$ cat src/rtl/wb_arb_pkg.sv
// Shared types for the dual-master Wishbone arbiter.
package wb_arb_pkg;

    typedef enum logic [1:0] {
        IDLE    = 2'd0,
        GRANT_I = 2'd1,
        GRANT_D = 2'd2
    } arb_state_e;

    localparam logic PORT_I = 1'b0;
    localparam logic PORT_D = 1'b1;

endpackage

$ cat src/rtl/wb_arb_watchdog.sv
// Saturating transfer watchdog; raises a one-cycle timeout when a granted
// transfer has gone TIMEOUT_CYCLES cycles without an acknowledge.
module wb_arb_watchdog #(
    parameter int unsigned TIMEOUT_CYCLES = 1024
) (
    input  logic clk,
    input  logic rst,
    input  logic clr,
    input  logic en,
    output logic timeout
);

    if (TIMEOUT_CYCLES == 0) begin : g_bypass
        assign timeout = 1'b0;
    end else begin : g_count
        localparam int unsigned CntW = $clog2(TIMEOUT_CYCLES + 1);
        localparam logic [CntW-1:0] Limit = CntW'(TIMEOUT_CYCLES - 1);

        logic [CntW-1:0] cnt_q, cnt_d;

        always_comb begin
            cnt_d = cnt_q;
            if (clr) begin
                cnt_d = '0;
            end else if (en && (cnt_q != {CntW{1'b1}})) begin
                cnt_d = cnt_q + CntW'(1);
            end
        end

        always_ff @(posedge clk) begin
            if (rst) begin
                cnt_q <= '0;
            end else begin
                cnt_q <= cnt_d;
            end
        end

        assign timeout = en && (cnt_q == Limit);
    end

endmodule

$ cat src/rtl/wb_dual_master_arbiter.sv
// Round-robin arbiter sharing one Wishbone-classic slave between the
// instruction-fetch (I) and load/store (D) masters, with a transfer watchdog.
module wb_dual_master_arbiter
    import wb_arb_pkg::*;
#(
    parameter int unsigned ADDR_WIDTH     = 32,
    parameter int unsigned DATA_WIDTH     = 32,
    parameter int unsigned TIMEOUT_CYCLES = 1024
) (
    input  logic                  clk,
    input  logic                  rst,
    input  logic                  i_cyc,
    input  logic                  i_stb,
    input  logic                  i_we,
    input  logic [ADDR_WIDTH-1:0] i_addr,
    input  logic [DATA_WIDTH-1:0] i_data_out,
    output logic [DATA_WIDTH-1:0] i_data_in,
    output logic                  i_ack,
    output logic                  i_err,
    input  logic                  d_cyc,
    input  logic                  d_stb,
    input  logic                  d_we,
    input  logic [ADDR_WIDTH-1:0] d_addr,
    input  logic [DATA_WIDTH-1:0] d_data_out,
    output logic [DATA_WIDTH-1:0] d_data_in,
    output logic                  d_ack,
    output logic                  d_err,
    output logic                  s_cyc,
    output logic                  s_stb,
    output logic                  s_we,
    output logic [ADDR_WIDTH-1:0] s_addr,
    output logic [DATA_WIDTH-1:0] s_data_out,
    input  logic [DATA_WIDTH-1:0] s_data_in,
    input  logic                  s_ack
);

    arb_state_e state_q, state_d;
    logic       last_q, last_d;
    logic       i_req, d_req;
    logic       wd_clr, wd_en, timeout;

    assign i_req = i_cyc & i_stb;
    assign d_req = d_cyc & d_stb;

    // Every grant passes through IDLE, so clearing there restarts the count per transfer.
    assign wd_clr = (state_q == IDLE);
    assign wd_en  = (state_q != IDLE) && !s_ack;

    wb_arb_watchdog #(
        .TIMEOUT_CYCLES(TIMEOUT_CYCLES)
    ) u_watchdog (
        .clk    (clk),
        .rst    (rst),
        .clr    (wd_clr),
        .en     (wd_en),
        .timeout(timeout)
    );

    assign i_data_in = s_data_in;
    assign d_data_in = s_data_in;

    always_comb begin
        state_d    = state_q;
        last_d     = last_q;
        s_cyc      = 1'b0;
        s_stb      = 1'b0;
        s_we       = 1'b0;
        s_addr     = '0;
        s_data_out = '0;
        i_ack      = 1'b0;
        i_err      = 1'b0;
        d_ack      = 1'b0;
        d_err      = 1'b0;

        unique case (state_q)
            IDLE: begin
                if (i_req && d_req) begin
                    state_d = (last_q == PORT_I) ? GRANT_D : GRANT_I;
                end else if (i_req) begin
                    state_d = GRANT_I;
                end else if (d_req) begin
                    state_d = GRANT_D;
                end
            end
            GRANT_I: begin
                s_cyc      = i_cyc;
                s_stb      = i_stb;
                s_we       = i_we;
                s_addr     = i_addr;
                s_data_out = i_data_out;
                // An abort must not advance last_grant, so it is checked first.
                if (!i_cyc) begin
                    state_d = IDLE;
                end else if (s_ack) begin
                    i_ack   = 1'b1;
                    state_d = IDLE;
                    last_d  = PORT_I;
                end else if (timeout) begin
                    i_err   = 1'b1;
                    state_d = IDLE;
                    last_d  = PORT_I;
                end
            end
            GRANT_D: begin
                s_cyc      = d_cyc;
                s_stb      = d_stb;
                s_we       = d_we;
                s_addr     = d_addr;
                s_data_out = d_data_out;
                if (!d_cyc) begin
                    state_d = IDLE;
                end else if (s_ack) begin
                    d_ack   = 1'b1;
                    state_d = IDLE;
                    last_d  = PORT_D;
                end else if (timeout) begin
                    d_err   = 1'b1;
                    state_d = IDLE;
                    last_d  = PORT_D;
                end
            end
            default: state_d = IDLE;
        endcase

        // Silence the bus during the reset cycle itself, not just after it.
        if (rst) begin
            s_cyc      = 1'b0;
            s_stb      = 1'b0;
            s_we       = 1'b0;
            s_addr     = '0;
            s_data_out = '0;
            i_ack      = 1'b0;
            i_err      = 1'b0;
            d_ack      = 1'b0;
            d_err      = 1'b0;
        end
    end

    always_ff @(posedge clk) begin
        if (rst) begin
            state_q <= IDLE;
            last_q  <= PORT_D;
        end else begin
            state_q <= state_d;
            last_q  <= last_d;
        end
    end

endmodule

$ cat config.mk
export PLATFORM = ihp-sg13g2
export DESIGN_NAME = wb_dual_master_arbiter
export DESIGN_NICKNAME = d
export VERILOG_FILES = /design/src/rtl/wb_arb_pkg.sv /design/src/rtl/wb_arb_watchdog.sv /design/src/rtl/wb_dual_master_arbiter.sv
export SDC_FILE = /design/constraint.sdc
export NUM_CORES = 1
export LEC_CHECK = 0
export ABC_AREA = 1
export BUFFER_PORTS_ARGS = -buffer_cell sg13g2_buf_2
export CAP_MARGIN = 20
export CORE_ASPECT_RATIO = 2
export CORE_UTILIZATION = 37
export DETAILED_ROUTE_END_ITERATION = 16
export GPL_ROUTABILITY_DRIVEN = 0
export GPL_TIMING_DRIVEN = 0
export PLACE_DENSITY = 0.89
export SLEW_MARGIN = 20
export SYNTH_ARGS = -nofsm -noshare
export SYNTH_HDL_FRONTEND = slang
export SYNTH_SLANG_ARGS = --single-unit
$ cat constraint.sdc
create_clock -name clk -period 2.3 [get_ports clk]
set_input_delay 0.23 -clock clk [delete_from_list [all_inputs] [get_ports clk]]
set_output_delay 0.23 -clock clk [all_outputs]
set_load 0.01 [all_outputs]
==> metrics.txt, run 1 <==
commonest cells in the netlist=buf_1, nor2_1, a22oi_1; Worst Tran Pin Value=roughly 210 ps; overall power=between 0.7 and 0.8 mW; Worst R2R Setup Slack=roughly 870 ps; detailed placement HPWL=roughly 16 mm; WHS=~250 ps; crit end category=output pin; Crit. Startpoint=state_q[0]$_SDFFE_PP0P_; ANT nets after route=0; pin count of the biggest net entering global routing=9; pwr dens=roughly 130 nW/um^2; Synth Instances=about 340; leading area contributor after synthesis=a22oi_1; Metal4 wire len=roughly 910 um; Setup Fix Bufs, Post-CTS=0; Metal3 WL post-DR=7.24 mm; clock slew at reported path FFs=around 50 ps; tap cells=0; reg2reg start=u_watchdog.g_count.cnt_q[1]$_SDFFE_PP0P_; Final TNS setup=0 ps; slew margin rel.=91.5%; Fin. Hold Viols=0; Post-route DRC=0; pins over their fanout limit=0; top_reg_cell synth=dfrbpq_1; number of global-route vias before repair=3002; row cnt=35; # setup viols final=0; CTS H-tree depth=1; highest routed layer=Metal4; FF-to-FF path depth=10; Tcrit/Tclk final=between 70 and 80%; Worst Min Path Start=d_cyc; Hold Path Class=in -> reg; width of the die=103 um; Min-Delay Endpoint=state_q[1]$_SDFFE_PP0P_; wire length per cell=around 27 um; Critical R2R Capture=u_watchdog.g_count.cnt_q[5]$_SDFFE_PP0P_; worst ir drop on vdd=~2.2 mV; top post-synthesis cells by area=a22oi_1, dfrbpq_1, buf_1, nor2_1, nand2_1; Avg Inst Size Synth=between 10 and 15 um^2; worst-path maximum fanout=8; WP data required=around 2100 ps; drt total wl=~17 mm; pre-CTS WS=698 ps; Worst Skew=~5.3 ps; Final Max Tran Viols=0; nets=817; share of cells above drive strength 1=44.3%; Resized Gates After CTS=0; Via Count=about 3.3k; Hold Path Stages=3; DR iter-0 viols=approximately 140; 1st-pass router iterations=5; RSZ-0062 raised after global routing=no; starting density of the core=a little under two fifths; min setup slack post-route=508 ps; Yosys top cell area share=21.1%; core area=a little under 9000 um^2; initial antenna violation count=0; kind of critical path=reg -> out; Mapped Area=between 3000 and 4000 um^2; Critical Path AT=between 1500 and 2000 ps; CTS root buf=buf_4; Leakage Power=roughly 210 nW; Top Ports=just over 300; final core occ=69.4%; clk sinks=14; flops & latches, synth=14; GRT overflow=0; DIE AREA=about 18000 um^2; via density per instance=between 5 and 6; outcome=finished clean; Worst-Skew Late Latency=approximately 180 ps; CTS buffer count=3; TritonCTS clock tree=built; IO Port Bufs=~270; WL Metal2=9.01 mm; CP Launch Type=register; synth warn=1; maxcap violations=0; Hold Buf Count CTS=0; post-synth cell types=22; Fmax=0.558 GHz; GRT Overall Usage=roughly 13%; Tmin final=~1800 ps; die height=about 170 um; area growth from synthesis to layout=81.5%; CTS max path bufs=2; part of the Yosys area used for sequential elements=approximately 20%; first-pass GRT wire length=about 24 mm; n_diodes=0
-- flip-flops by register name (all words and copies together) (netlist names) --
name and flops:
last_q 1, u_watchdog.g_count.cnt_q 11, state_q 2
-- cells by family (layout without fill, tap and decap cells) --
group                  count (synthesis)  count (layout)  share of synthesized area (%)
AOI/OAI and AO/OA                     81              81                           25.2
buffers and inverters                106             404                           23.7
and+or+nand+nor                      133             133                           30.7
other                                  1              14                          0.214
DFF                                   14              14                           20.2
-- placed cells by master, fill, tap and decap left out, types with 5 or more instances in the layout --
master	count
buf_2	271
buf_1	112
nor2_1	88
a22oi_1	66
nand2_1	15
inv_1	15
dfrbpq_1	14
tiehi	14
o21ai_1	8
nor2b_1	6
a21oi_1	6
nor2_2	6
nor3_1	6
nand3_1	5
-- cell type report --
class	count	area, um^2
fillers	498	2720
repair buffers	295	2630
multi-input cells	214	1900
plain buffers	91	722
flip-flops and latches	14	686
tie cells	14	102
inverters	15	81.6
clock buffers	3	43.5
-- per-stage QoR --
stage                     instances  cell area, um^2
final                           646             6170
after detailed placement        643             6130
after global routing            646             6170
after global placement          619             5950
after floorplan                 348             3490
after CTS                       646             6170
-- power breakdown --
part / internal (mW) / total (mW) / switching (mW)
Clock: 0.0483 / 0.102 / 0.0534
Combinational: 0.182 / 0.363 / 0.181
Sequential: 0.330 / 0.332 / 0.00145
Total: 0.560 / 0.796 / 0.236
-- how the worst max path moves through the flow --
stage	slack [ps]	cells after the start	endpoint
floorplan	1180	6	s_addr[11]
global placement	910	7	s_addr[15]
detailed placement	700	9	s_addr[27]
CTS	500	9	s_addr[27]
global route	360	9	s_addr[18]
finish	510	9	s_addr[27]
-- worst max-delay path, stage by stage, from the launching register on --
cell,delay (ps)
dfrbpq_1,200
nor2b_1,100
buf_1,140
buf_1,150
buf_1,210
buf_1,140
buf_1,170
a22oi_1,100
nor2_1,70
buf_2,100
-- routing by layer --
| layer | track usage, % | vias up |
|---|---|---|
| Metal1 | - | 1692 |
| Metal2 | 35.0 | 1492 |
| Metal3 | 17.9 | 141 |
| Metal4 | 0.655 | 0 |
| Metal5 | 0 | - |
(Power assumes the default switching activity.)
==> run 2, diff against run 1 <==
CORE_UTILIZATION = 34   (was 37)
PLACE_DENSITY = 0.82   (was 0.89)
clock period = 1.86 ns   (was 2.3 ns; I/O delays follow)
==> metrics.txt, run 2 (synthesis gave the netlist of run 1 again) <==
outcome=finished clean; CTS H-tree depth=1; width of the die=approximately 110 um; Crit path top cell by count=buf_1; initial antenna violation count=0; share of cells above drive strength 1=between 40% and 50%; maxcap violations=0; Leakage Power=approximately 260 nW; kind of critical path=reg -> out; row cnt=37; ANT nets after route=0; Resized Gates After CTS=0; Crit. Startpoint=state_q[1]$_SDFFE_PP0P_; crit end category=output pin; leading cell type in the layout, fill and taps excluded=buf_2; Hold Path Class=in -> reg; drt total wl=about 17 mm; Worst Min Path Start=rst; biggest regs=u_watchdog.g_count.cnt_q x11, state_q x2, last_q x1; # setup viols final=0; die height=176 um; Top Ports=about 300; slew margin rel.=90.8%; max reg flops=11; Worst R2R Setup Slack=roughly 460 ps; wire length per cell=between 20 and 30 um; detailed placement HPWL=about 16 mm; TritonCTS clock tree=built; final core occ=between 60 and 70%; CTS buffer count=3; most frequent cells in the layout=buf_2, buf_1, nor2_1; DR iter-0 viols=~230; 1st-pass router iterations=5; Via Count=3264; via density per instance=5.05; reg2reg start=u_watchdog.g_count.cnt_q[0]$_SDFFE_PP0P_; Largest Register=u_watchdog.g_count.cnt_q; Min-Delay Endpoint=u_watchdog.g_count.cnt_q[2]$_SDFFE_PP0P_; n_diodes=0; Worst Tran Pin Value=around 230 ps; Worst-Skew Late Latency=130 ps; WP data required=1670 ps; first-pass GRT wire length=between 20 and 25 mm; Post-route DRC=0; starting density of the core=a little over a third; Fmax=about 0.6 GHz; IO Port Bufs=about 270; Tcrit/Tclk final=roughly nine tenths; Critical Path AT=around 1500 ps; area growth from synthesis to layout=82.3%; pwr dens=roughly 170 nW/um^2; Critical R2R Capture=u_watchdog.g_count.cnt_q[7]$_SDFFE_PP0P_; RSZ-0062 raised after global routing=no; Fin. Hold Viols=0; CP max stage cell=dfrbpq_1; core area=just under 10000 um^2; CP Launch Type=register; CP cell instances=nor2b_1, buf_1, buf_1, buf_1, buf_1, buf_1, a22oi_1, nor2_1, buf_2; Hold Buf Count CTS=0; worst ir drop on vdd=~5.3 mV; clk sinks=14; number of global-route vias before repair=between 3k and 4k; CTS root buf=buf_8; Worst Skew=1.31 ps; GRT overflow=0; Hold Path Stages=4; CTS max path bufs=2; Final Max Tran Viols=0; clock slew at reported path FFs=30 ps; GRT Overall Usage=about an eighth; DIE AREA=between 15000 and 20000 um^2; nets=slightly above 800; Final TNS setup=0 ps; FF-to-FF path depth=11; tap cells=0; Setup Fix Bufs, Post-CTS=0; worst-path maximum fanout=8; CP peak stage delay=about 190 ps; pin count of the biggest net entering global routing=9; pins over their fanout limit=0; Tmin final=1660 ps
run 2: cell types whose count changed in the layout (fill, tap and decap cells not counted):
cell   change
buf_4      -3
buf_8      +3
run 2: worst max-delay path by stage:
stage | end | cells past startpoint
2_1_floorplan | s_addr[11] | 6
3_3_place_gp | s_addr[12] | 7
3_5_place_dp | s_addr[12] | 9
4_1_cts | s_addr[12] | 9
5_1_grt | s_addr[12] | 9
6_report | s_addr[12] | 9
run 2: worst max-delay path, delay by kind of cell, from the launching register on:
family	cells	cell delay (ps)
buf+inv	6	870
flops	1	190
simple gates	2	180
compound gates	1	110
run 2: final cells by class:
cell class,count,area [um^2]
buffer,91,722
clock buffer,3,70.8
fill,596,3610
inverter,15,81.6
multi-input combinational,214,1900
sequential,14,686
tie,14,102
timing repair buffer,295,2630
run 2: layer usage:
metal | vias up | wire (um) | global-route usage, %
Metal1 | 1693 | - | -
Metal4 | 0 | 753 | 0.894
Metal3 | 111 | 7090 | 16.0
Metal2 | 1460 | 9390 | 32.2
Metal5 | - | 0 | 0
run 2: power breakdown:
group | internal (mW) | switching (mW) | total, mW
clock network | 0.119 | 0.0699 | 0.189
registers | 0.411 | 0.00184 | 0.413
logic | 0.225 | 0.224 | 0.449
total | 0.755 | 0.296 | 1.05
run 2: stage by stage:
step / worst slack, ps / area (um^2) / power (mW) / cells / hold WS, ps
after floorplan: 783 / 3490 / 0.610 / 348 / 273
after global placement: 543 / 5950 / 0.834 / 619 / 289
after detailed placement: 348 / 6130 / 0.861 / 643 / 297
after CTS: 198 / 6200 / 1.05 / 646 / 256
after global routing: 54.0 / 6200 / 1.10 / 646 / 273
final: 199 / 6200 / 1.05 / 646 / 255
==> run 3, diff against run 2 <==
CORE_UTILIZATION = 35   (was 34)
PLACE_DENSITY = 0.83   (was 0.82)
SYNTH_HIERARCHICAL = 1   (was default)
clock period = 1.7 ns   (was 1.86 ns; I/O delays follow)
==> metrics.txt, run 3 <==
GRT Overall Usage=a little under an eighth; overall power=around 1.2 mW; Tcrit/Tclk final=about 91%; via density per instance=between 5 and 6; TritonCTS clock tree=built; GRT overflow=0; sw frac=27.8%; CTS H-tree depth=1; FF-to-FF path depth=9; crit end category=output pin; Leakage Power=261 nW; wire length per cell=around 26 um; 1st-pass router iterations=4; Fmax=around 0.65 GHz; leading area contributor after synthesis=a22oi_1; WP data required=around 1500 ps; DR iter-0 viols=between 150 and 200; core area=approximately 9900 um^2; maxcap violations=0; area growth from synthesis to layout=78.5%; Critical R2R Capture=state_q[1]$_SDFFE_PP0P_; critical path depth=8; Crit path top cell by count=nor2_1; starting density of the core=35.9%; row cnt=37; top cell family by delay on the critical path=simple AND/OR/NAND/NOR gates; CP max stage cell=dfrbpq_1; DIE AREA=roughly 19000 um^2; part of the Yosys area used for sequential elements=between 10% and 20%; most frequent cell after synthesis=nor2_1; Yosys top cell area share=about a fifth; combinational fraction of design power=between 40% and 50%; Critical Path Sink=i_err; first-pass GRT wire length=roughly 23 mm; Via Count=about 3.3k; width of the die=106 um; Synth Instances=roughly 340; Metal4 wire len=512 um; # fillers=around 580; Metal3 WL post-DR=a little under 7 mm; Avg Inst Size Synth=10.5 um^2; top post-synthesis cells by area=a22oi_1, dfrbpq_1, nor2_1, buf_1, buf_8; Post-route DRC=0; worst-path maximum fanout=6; clk sinks=14; synth warn=4; clock slew at reported path FFs=approximately 30 ps; ANT nets after route=0; post-synth cell types=25; biggest regs=u_watchdog/g_count.cnt_q x11, state_q x2, last_q x1; Fin. Hold Viols=0; slew margin rel.=between 90% and 100%; CTS root buf=buf_8; CTS max path bufs=2; Tmin final=between 1500 and 2000 ps; die height=177 um; max reg flops=11; drt total wl=17.1 mm; reg2reg start=state_q[1]$_SDFFE_PP0P_; Buf/Inv on CP=2; Critical Path AT=approximately 1400 ps; kind of critical path=reg -> out; RSZ-0062 raised after global routing=no; Top Ports=roughly 300; share of cells above drive strength 1=between 40 and 50%; Crit. Startpoint=state_q[1]$_SDFFE_PP0P_; pin count of the biggest net entering global routing=9; register share of total power=around 39%; Worst Tran Pin Value=231 ps; CP Launch Type=register; WHS=294 ps; number of global-route vias before repair=2938; tap cells=0; Hold Path Class=reg -> reg; pwr dens=approximately 180 nW/um^2; outcome=finished clean; Clock Power Share=between 10% and 20%; CTS buffer count=3; Largest Register=u_watchdog/g_count.cnt_q; Final Max Tran Viols=0; n_diodes=0; Worst R2R Setup Slack=between 300 and 400 ps; leading cell type in the layout, fill and taps excluded=buf_2; Mapped Area=roughly 3500 um^2; CP peak stage delay=about 220 ps; commonest cells in the netlist=nor2_1, buf_1, a22oi_1; CP cell instances=nor2_1, nor2_2, nand3_1, nand2b_1, nor2_1, inv_1, nor4_1, buf_2; flops & latches, synth=14; Final TNS setup=0 ps; worst ir drop on vdd=5.49 mV; top_reg_cell synth=dfrbpq_1; NetSw=around 0.32 mW; most frequent cells in the layout=buf_2, buf_1, nor2_1; detailed placement HPWL=around 16 mm; IO Port Bufs=about 270; nets=818; Setup Fix Bufs, Post-CTS=0; Worst-Skew Late Latency=roughly 130 ps; WL Metal2=a little under 10 mm; initial antenna violation count=0; Worst Skew=~1.2 ps; # setup viols final=0; pins over their fanout limit=0; Int Pwr=0.840 mW
==> run 3: cell types whose count changed in the layout (fill, tap and decap cells not counted), moves of 3 or more <==
cell,delta
buf_8,+6
nor3_2,+3
o21ai_1,-6
inv_1,-3
nand3_1,+4
buf_1,-15
==> run 3: worst min-delay path by stage <==
| stage | startpoint | endpoint | slack, ps | cells past startpoint |
|---|---|---|---|---|
| after global routing | u_watchdog/g_count.cnt_q[8]$_SDFFE_PP0P_ | u_watchdog/g_count.cnt_q[8]$_SDFFE_PP0P_ | 300 | 2 |
| after floorplan | u_watchdog/g_count.cnt_q[8]$_SDFFE_PP0P_ | u_watchdog/g_count.cnt_q[8]$_SDFFE_PP0P_ | 260 | 2 |
| final | u_watchdog/g_count.cnt_q[8]$_SDFFE_PP0P_ | u_watchdog/g_count.cnt_q[8]$_SDFFE_PP0P_ | 290 | 2 |
| after global placement | u_watchdog/g_count.cnt_q[8]$_SDFFE_PP0P_ | u_watchdog/g_count.cnt_q[8]$_SDFFE_PP0P_ | 280 | 2 |
| after CTS | rst | u_watchdog/g_count.cnt_q[7]$_SDFFE_PP0P_ | 290 | 4 |
| after detailed placement | u_watchdog/g_count.cnt_q[8]$_SDFFE_PP0P_ | u_watchdog/g_count.cnt_q[8]$_SDFFE_PP0P_ | 290 | 2 |
==> run 3: logic make-up after synthesis <==
| logic type | share of synthesized area, % |
|---|---|
| AOI/OAI and AO/OA | 22.2 |
| other | 0.409 |
| and+or+nand+nor | 33.5 |
| xor gates and xnor gates | 1.23 |
| DFF | 19.3 |
| buffers and inverters | 23.3 |
==> run 3: worst reg2reg max path, stage by stage (launching register included) <==
cell      delay [ps]
dfrbpq_1         220
nor2_1           130
nor2_2           140
nand3_1          150
nand2b_1         130
nor2_1            90
inv_1             70
nand2_1           80
or2_1             90
a21oi_1           70
==> run 3: per-layer routing <==
metal	vias to the layer above	track usage (%)	part of all wire (%)
Metal5	-	0	0.047
Metal4	2	0	3.0
Metal3	107	15.4	40
Metal2	1517	31.5	57
Metal1	1711	-	-
==> run 3: power by group through the flow <==
stage	combinational [mW]	clock [mW]	sequential [mW]
finish	0.501	0.206	0.457
global route	0.540	0.221	0.458
CTS	0.497	0.210	0.457
detailed placement	0.495	0	0.462
global placement	0.470	0	0.461
floorplan	0.226	0	0.460
==> run 3: layout make-up <==
cell class / count / area [um^2] / share of cell area, %
Multi-Input combinational cell: 224 / 2020 / 32.0
Clock buffer: 3 / 70.8 / 1.12
Sequential cell: 14 / 686 / 10.8
Inverter: 13 / 72.6 / 1.15
Buffer: 86 / 753 / 11.9
Timing Repair Buffer: 293 / 2620 / 41.4
Tie cell: 14 / 102 / 1.61
==> run 3: through the flow <==
| stage | setup WS [ps] | area [um^2] | std cells | util (%) |
|---|---|---|---|---|
| 3_5_place_dp | 210 | 6250 | 644 | 63.4 |
| 2_1_floorplan | 451 | 3630 | 351 | - |
| 4_1_cts | 63.5 | 6320 | 647 | 64.1 |
| 6_report | 150 | 6330 | 647 | 64.1 |
| 5_1_grt | 0.901 | 6330 | 647 | 64.1 |
| 3_3_place_gp | 206 | 6090 | 622 | 61.7 |
==> run 3: timing repair <==
| action | CTS | global route |
|---|---|---|
| endpoints found under the setup margin | 0 | 18 |
| resized for setup | 0 | 3 |
| hold buffers | 0 | 0 |
| endpoints found under the hold margin | 0 | 0 |
